===== config.mk =====
export PLATFORM = asap7
export DESIGN_NAME = uart_cmd_ctrl_flat
export DESIGN_NICKNAME = d
export VERILOG_FILES = /design/src/rtl/uart_cmd_if.sv /design/src/rtl/uart_cmd_ctrl.sv /design/src/flat_wrapper.sv
export SDC_FILE = /design/constraint.sdc
export NUM_CORES = 1
export LEC_CHECK = 0
export ABC_AREA = 1
export CAP_MARGIN = 20
export CELL_PAD_IN_SITES_DETAIL_PLACEMENT = 2
export CELL_PAD_IN_SITES_GLOBAL_PLACEMENT = 2
export CORE_ASPECT_RATIO = 1.2
export CORE_UTILIZATION = 43
export CORNER = WC
export DETAILED_ROUTE_END_ITERATION = 8
export DONT_BUFFER_PORTS = 1
export MAX_ROUTING_LAYER = M5
export PLACE_DENSITY = 0.86
export SLEW_MARGIN = 15
export SYNTH_ARGS = -nofsm -noshare
export SYNTH_HDL_FRONTEND = slang
export SYNTH_SLANG_ARGS = --single-unit
export TNS_END_PERCENT = 50

===== constraint.sdc =====
# times in ps, capacitances in fF
create_clock -name sys_clk -period 740 [get_ports sys_clk]
set_clock_uncertainty 20 [all_clocks]
set_input_delay 148 -clock sys_clk [delete_from_list [all_inputs] [get_ports sys_clk]]
set_output_delay 148 -clock sys_clk [all_outputs]
set_load 2 [all_outputs]

===== src/rtl/uart_cmd_if.sv =====
// uart_cmd_if: receiver/transmitter handshake and register-write bus of the command controller.
interface uart_cmd_if;
    logic       rx_done;
    logic [7:0] uart_rxd;
    logic       tx_busy;
    logic       tx_req;
    logic [7:0] tx_data;
    logic       reg_wr_en;
    logic [7:0] reg_addr;
    logic [7:0] reg_wdata;
    logic [7:0] frame_err_cnt;
    modport master (
        output rx_done, uart_rxd, tx_busy,
        input  tx_req, tx_data, reg_wr_en, reg_addr, reg_wdata, frame_err_cnt
    );
    modport slave (
        input  rx_done, uart_rxd, tx_busy,
        output tx_req, tx_data, reg_wr_en, reg_addr, reg_wdata, frame_err_cnt
    );
endinterface


===== src/rtl/uart_cmd_ctrl.sv =====
// uart_cmd_ctrl: parses header/addr/data/checksum frames from the UART receiver,
// issues register writes and answers every complete frame with ACK or NAK.
module uart_cmd_ctrl #(
    parameter int         CLOCK_FREQ = 50_000_000,
    parameter int         TIMEOUT_US = 1000,
    parameter logic [7:0] HDR_BYTE   = 8'h55,
    parameter logic [7:0] ACK_BYTE   = 8'hAA,
    parameter logic [7:0] NAK_BYTE   = 8'hEE
) (
    input logic       sys_clk,
    input logic       sys_rst_n,
    uart_cmd_if.slave bus
);
    localparam logic [31:0] TO_MAX = 32'(CLOCK_FREQ / 1_000_000 * TIMEOUT_US);
    typedef enum logic [2:0] {IDLE, ADDR, DATA, CHK, EXEC, REPLY} state_t;
    state_t      state;
    logic        rx_done_d;
    logic [31:0] to_cnt;
    logic [7:0]  addr_q;
    logic [7:0]  data_q;
    logic        rx_evt;
    logic        in_frame;
    logic [7:0]  err_next;
    assign rx_evt   = bus.rx_done & ~rx_done_d;
    assign in_frame = (state == ADDR) || (state == DATA) || (state == CHK);
    assign err_next = bus.frame_err_cnt + {7'd0, bus.frame_err_cnt != 8'hFF};
    always_ff @(posedge sys_clk or negedge sys_rst_n) begin
        if (!sys_rst_n) begin
            state             <= IDLE;
            rx_done_d         <= 1'b0;
            to_cnt            <= '0;
            addr_q            <= '0;
            data_q            <= '0;
            bus.tx_req        <= 1'b0;
            bus.tx_data       <= '0;
            bus.reg_wr_en     <= 1'b0;
            bus.reg_addr      <= '0;
            bus.reg_wdata     <= '0;
            bus.frame_err_cnt <= '0;
        end else begin
            rx_done_d     <= bus.rx_done;
            bus.tx_req    <= 1'b0;
            bus.reg_wr_en <= 1'b0;
            to_cnt        <= (rx_evt || !in_frame) ? '0 : to_cnt + 32'd1;
            // a byte arriving in the same cycle as expiry keeps the frame alive
            if (in_frame && !rx_evt && to_cnt >= TO_MAX) begin
                bus.frame_err_cnt <= err_next;
                state             <= IDLE;
            end else begin
                case (state)
                    IDLE: if (rx_evt && bus.uart_rxd == HDR_BYTE) state <= ADDR;
                    ADDR: if (rx_evt) begin
                        addr_q <= bus.uart_rxd;
                        state  <= DATA;
                    end
                    DATA: if (rx_evt) begin
                        data_q <= bus.uart_rxd;
                        state  <= CHK;
                    end
                    CHK: if (rx_evt) begin
                        if (bus.uart_rxd == 8'(addr_q + data_q)) begin
                            state <= EXEC;
                        end else begin
                            bus.tx_data       <= NAK_BYTE;
                            bus.frame_err_cnt <= err_next;
                            state             <= REPLY;
                        end
                    end
                    EXEC: begin
                        bus.reg_wr_en <= 1'b1;
                        bus.reg_addr  <= addr_q;
                        bus.reg_wdata <= data_q;
                        bus.tx_data   <= ACK_BYTE;
                        state         <= REPLY;
                    end
                    REPLY: if (!bus.tx_busy) begin
                        bus.tx_req <= 1'b1;
                        state      <= IDLE;
                    end
                    default: state <= IDLE;
                endcase
            end
        end
    end
endmodule


===== src/flat_wrapper.sv =====
// flat-port wrapper written by rule: the top's interface ports become plain ports
module uart_cmd_ctrl_flat 
#(
    parameter int         CLOCK_FREQ = 50_000_000,
    parameter int         TIMEOUT_US = 1000,
    parameter logic [7:0] HDR_BYTE   = 8'h55,
    parameter logic [7:0] ACK_BYTE   = 8'hAA,
    parameter logic [7:0] NAK_BYTE   = 8'hEE
)
  (sys_clk, sys_rst_n, bus_rx_done, bus_uart_rxd, bus_tx_busy, bus_tx_req, bus_tx_data, bus_reg_wr_en, bus_reg_addr, bus_reg_wdata, bus_frame_err_cnt);
  uart_cmd_if bus_i ();
  input logic sys_clk;
  input logic sys_rst_n;
  input wire logic [$bits(bus_i.rx_done)-1:0] bus_rx_done;
  input wire logic [$bits(bus_i.uart_rxd)-1:0] bus_uart_rxd;
  input wire logic [$bits(bus_i.tx_busy)-1:0] bus_tx_busy;
  output wire logic [$bits(bus_i.tx_req)-1:0] bus_tx_req;
  output wire logic [$bits(bus_i.tx_data)-1:0] bus_tx_data;
  output wire logic [$bits(bus_i.reg_wr_en)-1:0] bus_reg_wr_en;
  output wire logic [$bits(bus_i.reg_addr)-1:0] bus_reg_addr;
  output wire logic [$bits(bus_i.reg_wdata)-1:0] bus_reg_wdata;
  output wire logic [$bits(bus_i.frame_err_cnt)-1:0] bus_frame_err_cnt;
  assign bus_i.rx_done = bus_rx_done;
  assign bus_i.uart_rxd = bus_uart_rxd;
  assign bus_i.tx_busy = bus_tx_busy;
  assign bus_tx_req = bus_i.tx_req;
  assign bus_tx_data = bus_i.tx_data;
  assign bus_reg_wr_en = bus_i.reg_wr_en;
  assign bus_reg_addr = bus_i.reg_addr;
  assign bus_reg_wdata = bus_i.reg_wdata;
  assign bus_frame_err_cnt = bus_i.frame_err_cnt;
  uart_cmd_ctrl #(.CLOCK_FREQ(CLOCK_FREQ), .TIMEOUT_US(TIMEOUT_US), .HDR_BYTE(HDR_BYTE), .ACK_BYTE(ACK_BYTE), .NAK_BYTE(NAK_BYTE)) u_core (.sys_clk(sys_clk), .sys_rst_n(sys_rst_n), .bus(bus_i));
endmodule

==> implementation parameters, run 1 <==
Parameter                              Value

Placed design
  I/O Buffers ... 0
  Post-detailed-placement cell area ... between 70 and 80 um2
  Final HPWL DP ... 1.15 mm
  Final weighted congestion of routability-driven global placement ... about 0.56
  Pre-CTS setup slack ... 92.8 ps

Synthesis
  Cell types with the largest area share after synthesis ... DFFASRHQNx1_ASAP7_75t_R 41%, NOR2x1_ASAP7_75t_R 5.6%, AO21x1_ASAP7_75t_R 5.4%
  Fraction of the mapped netlist area in compound gates ... 13.6%
  Netlist cell types ... 39
  Adder and majority cell fraction of the synthesized area ... less than 1%
  Cell taking the most area after synthesis ... DFFASRHQNx1_ASAP7_75t_R
  Commonest cells in the netlist ... 88 x INVx1_ASAP7_75t_R, 80 x DFFASRHQNx1_ASAP7_75t_R, 47 x NOR2x1_ASAP7_75t_R
  Most used flip-flop cell after synthesis ... DFFASRHQNx1_ASAP7_75t_R
  Leading cell type by number of instances after synthesis ... INVx1_ASAP7_75t_R
  Gate Count Post-Synth ... 550
  Simple-Gate Fraction of Synth Area ... between 30% and 40%
  Yosys warning count ... 1
  Seq/Total Area, Yosys ... 41.0%
  Synthesized area per cell ... ~0.13 um2
  Count of state elements after synthesis ... 80
  Post-synthesis xor/xnor area fraction ... between 4 and 5%
  Async set-or-reset flop fraction in the synthesized netlist ... 100%
  Main combinational cell family by area after synthesis ... simple AND/OR/NAND/NOR gates
  Post-synth top area share ... between 40% and 50%
  Netlist area before placement ... ~74 um2

Timing
  Fraction of the cycle the final worst path needs ... 87.3%
  Total of endpoints with negative setup slack in the final report ... 0
  Transition at the pin with the smallest max-transition slack ... around 240 ps
  RSZ-0062 raised after global routing ... false
  Hold Fails Final Rpt ... 0
  Summed negative setup slack over all endpoints ... 0 ps
  Final slew viol count ... 0
  Shortest clock period the worst path allows after layout ... 646 ps
  Max_slew headroom ... roughly a quarter
  Max Fclk ... roughly 1500 MHz
  Setup slack after layout ... 94.1 ps

Clock tree
  # H-tree levels ... 3
  TritonCTS buffer count ... 9
  TritonCTS clock tree ... built
  Clk pin slew, worst setup/hold paths ... 38 ps
  Buffer levels on the longest clock path ... 2
  Total setup buffers inserted after CTS ... 0
  Worst skew pair latency ... approximately 95 ps
  Clock tree root buffer cell ... BUFx4_ASAP7_75t_R
  Number of sinks on the clock net ... 80

Route
  Wire length reported by the detailed router ... roughly 1.5 mm
  Via-to-Cell Ratio ... around 6.5
  Post-route M2 wirelength ... around 550 um
  Number of DRC violations after detailed-routing iteration 0 ... 54
  Routed wirelength normalized by instance count ... 2.06 um
  Post-detailed-route DRC marker count ... 0
  Top routing layer in use ... M5
  Detailed-route via count ... roughly 4800
  Number of antenna-violating nets in the routed design ... 0
  M3 routed WL ... between 800 and 900 um
  Drt first pass iters ... 4
  M4 routed wirelength ... around 89 um

Pwr
  Worst IR Drop VDD ... roughly 1.4 mV
  Overall power ... roughly 440 uW
  Static leakage ... between 700 and 800 nW
  PD cells ... about 5400 nW/um2

Critical path
  Data required time at the worst endpoint ... 786 ps
  R2R depth ... 11
  Slowest stage cell, crit path ... DFFASRHQNx1_ASAP7_75t_R
  Capturing instance or port of the critical path ... u_core.bus.frame_err_cnt[0]
  R2r startpoint ... u_core.addr_q[0]
  Startpoint type of the worst setup path ... flip-flop
  Worst-path fanout max ... 8
  Endpoint of the lowest-slack register-to-register path ... u_core.bus.frame_err_cnt[0]
  Data arrival time of the critical path ... 692 ps
  Largest stage delay on the critical path ... roughly 120 ps
  Critical Path End Type ... flip-flop
  Setup Crit Path Kind ... reg2reg
  CP startpoint ... u_core.addr_q[0]
  Worst-case register-to-register setup slack ... approximately 94 ps
  Cells along the critical path ... NOR2x2 -> FAx1 -> XNOR2x2 -> AOI21x1 -> NAND2x1 -> NOR2x1 -> NAND3x1 -> NOR2x1 -> AOI21x1 -> OAI21x1 -> NAND2x2

Finish
  Synthesis-to-finish area growth ... 9.23%
  Share of layout cells above drive strength 1 ... between 10% and 20%
  Final core utilization ... ~48%
  Final antenna diode count ... 0
  Fin nets ... approximately 640
  Post-route standard cell area excluding fillers ... 80.7 um2

Global routing
  Aggregate global-route resource usage ... roughly 11%
  Pin count of the biggest net entering global routing ... 81
  Vias in the first global route ... 4911
  GRT overflow ... 0
  Wire length of the first global-routing pass ... around 2.4 mm

Floorplanning
  Starting density of the core ... between 40 and 50%
  Number of core rows ... 52
  Total die area ... 229 um2
  Number of top-level pins ... 46
  Area inside the core boundary ... approximately 170 um2
  Die boundary width ... around 14 um
  Height of the chip ... roughly 16 um

Min path
  Worst min-delay path category ... in2reg
  Number of stages on the worst hold path ... 1

Run
  Number of max-cap violations ... 0

Run status
  Result of the run ... finished clean
-- sequential cells by signal, summed over array words and instances (netlist names) --
| signal | cells |
|---|---|
| u_core.addr_q | 8 |
| u_core.bus.frame_err_cnt | 8 |
| u_core.bus.reg_addr | 8 |
| u_core.bus.reg_wdata | 8 |
| u_core.bus.reg_wr_en | 1 |
| u_core.bus.tx_data | 2 |
| u_core.bus.tx_req | 1 |
| u_core.data_q | 8 |
| u_core.rx_done_d | 1 |
| u_core.state | 3 |
| u_core.to_cnt | 32 |
-- placed cells by master, fill, tap and decap left out, types with 4 or more instances in the layout --
cell type and n:
INVx1_ASAP7_75t_R 88, NAND2x1_ASAP7_75t_R 46, AO21x1_ASAP7_75t_R 46, NAND2x2_ASAP7_75t_R 12, OA21x2_ASAP7_75t_R 6, BUFx10_ASAP7_75t_R 4
XOR2x2_ASAP7_75t_R 13, BUFx4_ASAP7_75t_R 9, AND3x1_ASAP7_75t_R 43, XOR2x1_ASAP7_75t_R 5, AND4x1_ASAP7_75t_R 13, NOR2x1_ASAP7_75t_R 47
DFFASRHQNx1_ASAP7_75t_R 80, BUFx2_ASAP7_75t_R 5, NOR2x2_ASAP7_75t_R 9, INVx2_ASAP7_75t_R 13, AND2x2_ASAP7_75t_R 16, NAND3x1_ASAP7_75t_R 9
OR3x1_ASAP7_75t_R 11, TIEHIx1_ASAP7_75t_R 80, AOI21x1_ASAP7_75t_R 16, OAI21x1_ASAP7_75t_R 28
-- per-stage QoR --
| stage | hold WS (ps) | std cells |
|---|---|---|
| after floorplan | 59.0 | 630 |
| after global placement | 63.5 | 717 |
| after detailed placement | 66.7 | 717 |
| after CTS | 27.8 | 733 |
| after global routing | 24.0 | 733 |
| final | 32.5 | 733 |
-- layer usage --
layer / GRT usage, % / vias to the layer above
M1: - / 1801
M2: 16.8 / 2767
M3: 18.7 / 159
M4: 2.35 / 53
M5: 3.02 / 0
M6: - / 0
M7: - / -
-- worst max-delay path: cells and delay by family, from the launching register on --
family | cells | cell delay [ps]
xor gates and xnor gates | 1 | 54
DFF | 1 | 119
AOI/OAI and AO/OA | 3 | 135
adders and majority gates | 1 | 112
and+or+nand+nor | 6 | 174
-- worst min-delay path by stage --
stage | startpoint | to | slack [ps]
final | bus_rx_done | u_core.rx_done_d | 32
after global placement | u_core.bus.tx_data[6] | u_core.bus.tx_data[6] | 63
after detailed placement | u_core.bus.tx_data[6] | u_core.bus.tx_data[6] | 67
after global routing | bus_rx_done | u_core.rx_done_d | 24
after floorplan | u_core.bus.tx_data[6] | u_core.bus.tx_data[6] | 59
after CTS | bus_rx_done | u_core.rx_done_d | 28
-- power breakdown --
part	internal [mW]	total, mW	leakage [nW]	switching [mW]
sequential	0.110	0.135	163	0.0242
combinational	0.0918	0.232	561	0.140
clock	0.0352	0.0686	32.9	0.0334
total	0.237	0.436	758	0.197
-- area by class of cell --
type / instances / area (um2)
well taps: 104 / 3.03
fillers: 1112 / 86.8
multi-input cells: 345 / 36.8
tie cells: 82 / 3.59
repair buffers: 6 / 0.539
clock buffers: 13 / 1.74
clock inverters: 1 / 0.0729
flip-flops and latches: 80 / 30.3
inverters: 102 / 4.68
-- cells by family (layout without fill, tap and decap cells) --
kind of cell / count (synthesis) / after routing
buf+inv: 123 / 122
flops: 80 / 80
fa+ha+maj: 1 / 1
compound gates: 98 / 98
simple gates: 224 / 224
other cells: 2 / 82
xor+xnor: 22 / 22
-- timing repair --
item	CTS	global route
hold buffers	2	0
endpoints found under the hold margin	81	0
setup endpoints to repair	0	0
(Power assumes the default switching activity.)
==> inputs of run 2 (changes only) <==
Settings changed: CORE_MARGIN set to 1, CORE_UTILIZATION 43 to 46, PLACE_DENSITY 0.86 to 0.91.
Clock period 740 ps to 820 ps, I/O delays scaled along.
==> implementation parameters, run 2 (synthesized netlist as in run 1, its figures left out) <==
Parameter                              Value

Placed design
  Pre-CTS setup slack ... around 150 ps
  I/O Buffers ... 0
  Cell count after placement ... 712
  Final HPWL DP ... around 1.2 mm
  Final weighted congestion of routability-driven global placement ... approximately 0.57

Clock tree
  Worst skew pair latency ... ~95 ps
  Buffer levels on the longest clock path ... 2
  Hold-fix buffer count after cts ... 0
  Count of cells resized by post-cts repair ... 0
  TritonCTS clock tree ... built
  Total setup buffers inserted after CTS ... 0
  Clk pin slew, worst setup/hold paths ... between 30 and 40 ps
  # H-tree levels ... 3
  Clock tree root buffer cell ... BUFx4_ASAP7_75t_R
  TritonCTS buffer count ... 9
  Number of sinks on the clock net ... 80

Finish
  Final antenna diode count ... 0
  Fin nets ... 634
  Register containing the most flip-flops in the final layout ... u_core.to_cnt
  Filler Cell Count ... ~1100
  Highest-count cells in the layout ignoring fill and taps ... 88 x INVx1_ASAP7_75t_R, 80 x DFFASRHQNx1_ASAP7_75t_R, 80 x TIEHIx1_ASAP7_75t_R
  Leading cell type in the layout, fill and taps excluded ... INVx1_ASAP7_75t_R
  Synthesis-to-finish area growth ... 8.68%
  Final std cells w/o fill ... ~730
  Share of layout cells above drive strength 1 ... roughly 16%
  Max FFs per register ... 32

Critical path
  Cells along the critical path ... NOR2x2 -> FAx1 -> INVx1 -> AND3x4 -> OAI21x1 -> XNOR2x1 -> OAI21x1 -> OAI21x1 -> NAND3x1 -> NAND2x2
  Worst-path fanout max ... 8
  Setup Crit Path Kind ... reg2reg
  R2R depth ... 10
  R2r startpoint ... u_core.addr_q[0]
  Worst-case register-to-register setup slack ... 150 ps
  Endpoint of the lowest-slack register-to-register path ... u_core.bus.frame_err_cnt[2]
  Top cell by count, worst path ... OAI21x1_ASAP7_75t_R
  Slowest stage cell, crit path ... DFFASRHQNx1_ASAP7_75t_R
  Startpoint type of the worst setup path ... flip-flop
  Largest stage delay on the critical path ... roughly 120 ps
  Critical Path End Type ... flip-flop
  Data required time at the worst endpoint ... 866 ps
  Data arrival time of the critical path ... just over 700 ps

Pwr
  Sequential share of power ... slightly above 30%
  Cell-internal power ... around 220 uW
  Switching power summed over all nets ... between 150 and 200 uW
  Combinational group share of total power ... between 50% and 60%
  Worst IR Drop VDD ... 1.14 mV
  Static leakage ... approximately 750 nW
  Portion of total power attributed to the clock network ... between 10% and 20%
  PD cells ... a little under 5000 nW/um2
  Sw Share ... 44.9%

Global routing
  Aggregate global-route resource usage ... about an eighth
  Vias in the first global route ... about 4900
  Pin count of the biggest net entering global routing ... 81
  GRT overflow ... 0
  Wire length of the first global-routing pass ... around 2.5 mm

Route
  M3 routed WL ... 836 um
  Number of antenna-violating nets in the routed design ... 0
  Wire length reported by the detailed router ... roughly 1.5 mm
  Post-route M2 wirelength ... between 500 and 600 um
  Number of DRC violations after detailed-routing iteration 0 ... 80
  Routed wirelength normalized by instance count ... 2.09 um
  Drt first pass iters ... 2
  M4 routed wirelength ... roughly 91 um
  Via-to-Cell Ratio ... between 6 and 7
  Detailed-route via count ... around 4700
  Post-detailed-route DRC marker count ... 0

Timing
  Shortest clock period the worst path allows after layout ... 670 ps
  Post-Route Hold Slack ... about 12 ps
  Hold Fails Final Rpt ... 0
  Final slew viol count ... 0
  Max_slew headroom ... between 20% and 30%
  Summed negative setup slack over all endpoints ... 0 ps
  Max Fclk ... around 1500 MHz
  Fraction of the cycle the final worst path needs ... around four fifths
  Total of endpoints with negative setup slack in the final report ... 0
  RSZ-0062 raised after global routing ... false
  Transition at the pin with the smallest max-transition slack ... 251 ps
  Setup slack after layout ... 150 ps

Run
  Number of max-cap violations ... 0

Floorplanning
  Area inside the core boundary ... ~160 um2
  Number of core rows ... 51
  Number of top-level pins ... between 40 and 50
  Die boundary width ... about 14 um
  Starting density of the core ... a little under half
  Height of the chip ... between 15 and 20 um
  Total die area ... between 200 and 250 um2

Min path
  Worst min-delay path category ... in2async

Run status
  Result of the run ... finished clean
run 2: worst max-delay path by stage:
stage                     cells after the start  slack [ps]        startpoint                     endpoint
final                                        10         150  u_core.addr_q[0]  u_core.bus.frame_err_cnt[2]
after global routing                         10         118  u_core.addr_q[0]  u_core.bus.frame_err_cnt[6]
after CTS                                    10         145  u_core.addr_q[0]  u_core.bus.frame_err_cnt[2]
after detailed placement                     10         152  u_core.addr_q[0]  u_core.bus.frame_err_cnt[3]
after global placement                       10         166  u_core.addr_q[0]  u_core.bus.frame_err_cnt[6]
after floorplan                              11         234  u_core.addr_q[0]  u_core.bus.frame_err_cnt[0]
run 2: per-stage QoR:
step                cell area [um2]  power (mW)  util, %
floorplan                      77.4       0.315        -
global placement               78.4       0.326     49.5
detailed placement             78.4       0.331     49.5
CTS                            80.3       0.395     50.7
global route                   80.3       0.409     50.7
finish                         80.3       0.392     50.7
run 2: metal layers:
layer	global-route usage, %	share of wire [%]	up-vias
M7	-	0	-
M6	-	0	0
M5	2.29	3.2	0
M4	3.01	6.0	40
M3	20.5	55	157
M2	18.3	36	2744
M1	-	-	1784
run 2: critical path: cells and delay by family, from the launching register on:
kind | cells | cell delay, ps
XOR/XNOR | 1 | 38
adder cells (fa/ha/maj) | 1 | 71
flip-flops | 1 | 120
buffers and inverters | 1 | 53
AND/OR/NAND/NOR | 4 | 172
AO/OA/AOI/OAI | 3 | 164
run 2: area by class of cell:
type                    count  area (um2)  share of cell area [%]
multi-input cells         345        36.8                    45.8
flip-flops and latches     80        30.3                    37.7
inverters                 102        4.68                    5.83
tie cells                  82        3.59                    4.46
well taps                 102        2.97                    3.70
clock buffers              14        1.85                    2.30
clock inverters             1      0.0729                  0.0907
repair buffers              1      0.0729                  0.0907
run 2: power groups by stage:
stage | sequential (mW) | clock [mW] | combinational (mW)
after global placement | 0.123 | 0 | 0.204
after floorplan | 0.118 | 0 | 0.197
after global routing | 0.124 | 0.0668 | 0.219
after detailed placement | 0.124 | 0 | 0.207
after CTS | 0.122 | 0.0644 | 0.209
final | 0.122 | 0.0636 | 0.207
==> inputs of run 3 (changes only) <==
Settings changed: CORE_UTILIZATION 46 to 43, PLACE_DENSITY 0.91 to 0.86.
Clock period 820 ps to 670 ps, I/O delays scaled along.
==> implementation parameters, run 3 (synthesized netlist as in run 1, its figures left out) <==
Parameter                              Value

Placed design
  I/O Buffers ... 0
  Final weighted congestion of routability-driven global placement ... ~0.57
  Final HPWL DP ... about 1.1 mm
  Cell count after placement ... 717

Timing
  Shortest clock period the worst path allows after layout ... around 600 ps
  Hold Fails Final Rpt ... 0
  Total of endpoints with negative setup slack in the final report ... 0
  Final slew viol count ... 0
  Max Fclk ... around 1700 MHz
  Post-Route Hold Slack ... slightly above 20 ps
  Transition at the pin with the smallest max-transition slack ... between 200 and 250 ps
  Summed negative setup slack over all endpoints ... 0 ps
  Fraction of the cycle the final worst path needs ... between 80% and 90%
  Max_slew headroom ... 23.2%
  RSZ-0062 raised after global routing ... false

Pwr
  Combinational group share of total power ... between 50% and 60%
  Static leakage ... 751 nW
  Cell-internal power ... about 250 uW
  Portion of total power attributed to the clock network ... 14.2%
  Worst IR Drop VDD ... around 1.5 mV
  Sw Share ... around 46%
  Sequential share of power ... a little under a third
  Switching power summed over all nets ... 217 uW
  PD cells ... a little under 6000 nW/um2

Finish
  Register containing the most flip-flops in the final layout ... u_core.to_cnt
  Fin nets ... around 640
  Final antenna diode count ... 0
  Final std cells w/o fill ... approximately 730
  Leading cell type in the layout, fill and taps excluded ... INVx1_ASAP7_75t_R
  Final core utilization ... approximately half
  Highest-count cells in the layout ignoring fill and taps ... 88 x INVx1_ASAP7_75t_R, 80 x DFFASRHQNx1_ASAP7_75t_R, 80 x TIEHIx1_ASAP7_75t_R
  Max FFs per register ... 32
  Share of layout cells above drive strength 1 ... about 17%
  Synthesis-to-finish area growth ... 8.95%

Clock tree
  Worst skew pair latency ... between 90 and 100 ps
  TritonCTS buffer count ... 9
  Number of sinks on the clock net ... 80
  Hold-fix buffer count after cts ... 2
  # H-tree levels ... 3
  Total setup buffers inserted after CTS ... 0
  Clk pin slew, worst setup/hold paths ... between 30 and 40 ps
  Buffer levels on the longest clock path ... 2
  Clock tree root buffer cell ... BUFx4_ASAP7_75t_R
  TritonCTS clock tree ... built

Min path
  Worst min-delay path category ... in2reg

Route
  Via-to-Cell Ratio ... between 6 and 7
  Routed wirelength normalized by instance count ... approximately 2 um
  Post-route M2 wirelength ... roughly 550 um
  Number of antenna-violating nets in the routed design ... 0
  Number of DRC violations after detailed-routing iteration 0 ... 72
  Post-detailed-route DRC marker count ... 0
  M4 routed wirelength ... ~80 um
  Wire length reported by the detailed router ... ~1.5 mm
  Drt first pass iters ... 4
  M3 routed WL ... between 700 and 800 um
  Detailed-route via count ... between 4000 and 5000

Global routing
  Vias in the first global route ... a little under 5000
  Pin count of the biggest net entering global routing ... just over 80
  Wire length of the first global-routing pass ... 2.42 mm
  Grt M2 use ... between 15 and 20%
  M4 demand-to-capacity share in global routing ... 2.22%
  Most used routing layer in global routing ... M3
  GRT overflow ... 0
  Aggregate global-route resource usage ... 10.8%
  M3 demand-to-capacity share in global routing ... between 10% and 20%

Critical path
  Capturing instance or port of the critical path ... u_core.bus.frame_err_cnt[3]
  Worst-path fanout max ... 8
  Critical Path End Type ... flip-flop
  Worst-case register-to-register setup slack ... between 60 and 70 ps
  Data arrival time of the critical path ... roughly 650 ps
  R2r startpoint ... u_core.addr_q[0]
  CP startpoint ... u_core.addr_q[0]
  Startpoint type of the worst setup path ... flip-flop
  R2R depth ... 11
  Setup Crit Path Kind ... reg2reg
  Endpoint of the lowest-slack register-to-register path ... u_core.bus.frame_err_cnt[3]
  Data required time at the worst endpoint ... 714 ps

Floorplanning
  Number of top-level pins ... 46
  Number of core rows ... 52
  Die boundary width ... ~14 um
  Area inside the core boundary ... between 150 and 200 um2
  Height of the chip ... around 16 um
  Starting density of the core ... between 40 and 50%
  Total die area ... ~230 um2

Run
  Number of max-cap violations ... 0

Run status
  Result of the run ... finished clean
[run 3: changes by cell type in the layout (fill, tap and decap cells not counted), sizes merged]
cell / change
BUF: +4
INV: +1
[run 3: routing by layer]
metal	share of wire [%]	up-vias
M7	0	-
M2	38	2708
M6	0	0
M3	53	136
M5	4.1	0
M1	-	1795
M4	5.5	44
[run 3: final cells by class]
cell class                 instances  area (um2)
clock buffer                      13        1.41
clock inverter                     2       0.175
fill                            1116        87.0
inverter                         102        4.68
multi-input combinational        345        36.8
sequential                        80        30.3
tap                              104        3.03
tie                               82        3.59
timing repair buffer               6       0.554
[run 3: power by group through the flow]
stage                     clock network, mW  registers, mW  logic (mW)
after floorplan                           0          0.145       0.241
after global routing                 0.0721          0.151       0.271
after global placement                    0          0.150       0.251
after CTS                            0.0689          0.149       0.258
after detailed placement                  0          0.151       0.255
final                                0.0670          0.149       0.256
[run 3: how the worst min path moves through the flow]
| stage | startpoint | endpoint | slack, ps | depth (start not counted) |
|---|---|---|---|---|
| after floorplan | u_core.bus.tx_data[6] | u_core.bus.tx_data[6] | 59 | 1 |
| after global placement | u_core.bus.tx_data[6] | u_core.bus.tx_data[6] | 64 | 1 |
| final | bus_rx_done | u_core.rx_done_d | 20 | 1 |
| after CTS | bus_rx_done | u_core.rx_done_d | 15 | 1 |
| after global routing | bus_rx_done | u_core.rx_done_d | 12 | 1 |
| after detailed placement | u_core.bus.tx_data[6] | u_core.bus.tx_data[6] | 65 | 1 |
[run 3: stage by stage]
stage | setup slack (ps) | area (um2) | total power, mW
2_1_floorplan | 83.5 | 77.4 | 0.385
3_3_place_gp | 80.6 | 78.7 | 0.401
3_5_place_dp | 68.7 | 78.7 | 0.407
4_1_cts | 64.4 | 80.5 | 0.476
5_1_grt | 39.3 | 80.5 | 0.494
6_report | 67.4 | 80.5 | 0.472
[run 3: critical path: stages, from the launching register on]
cell	delay (ps)
DFFASRHQNx1_ASAP7_75t_R	120
NOR2x2_ASAP7_75t_R	42
FAx1_ASAP7_75t_R	83
XNOR2x2_ASAP7_75t_R	53
AOI21x1_ASAP7_75t_R	20
NAND2x1_ASAP7_75t_R	27
NOR2x1_ASAP7_75t_R	21
NAND3x1_ASAP7_75t_R	25
NOR2x1_ASAP7_75t_R	25
AOI21x1_ASAP7_75t_R	70
OAI21x1_ASAP7_75t_R	39
NAND2x2_ASAP7_75t_R	25
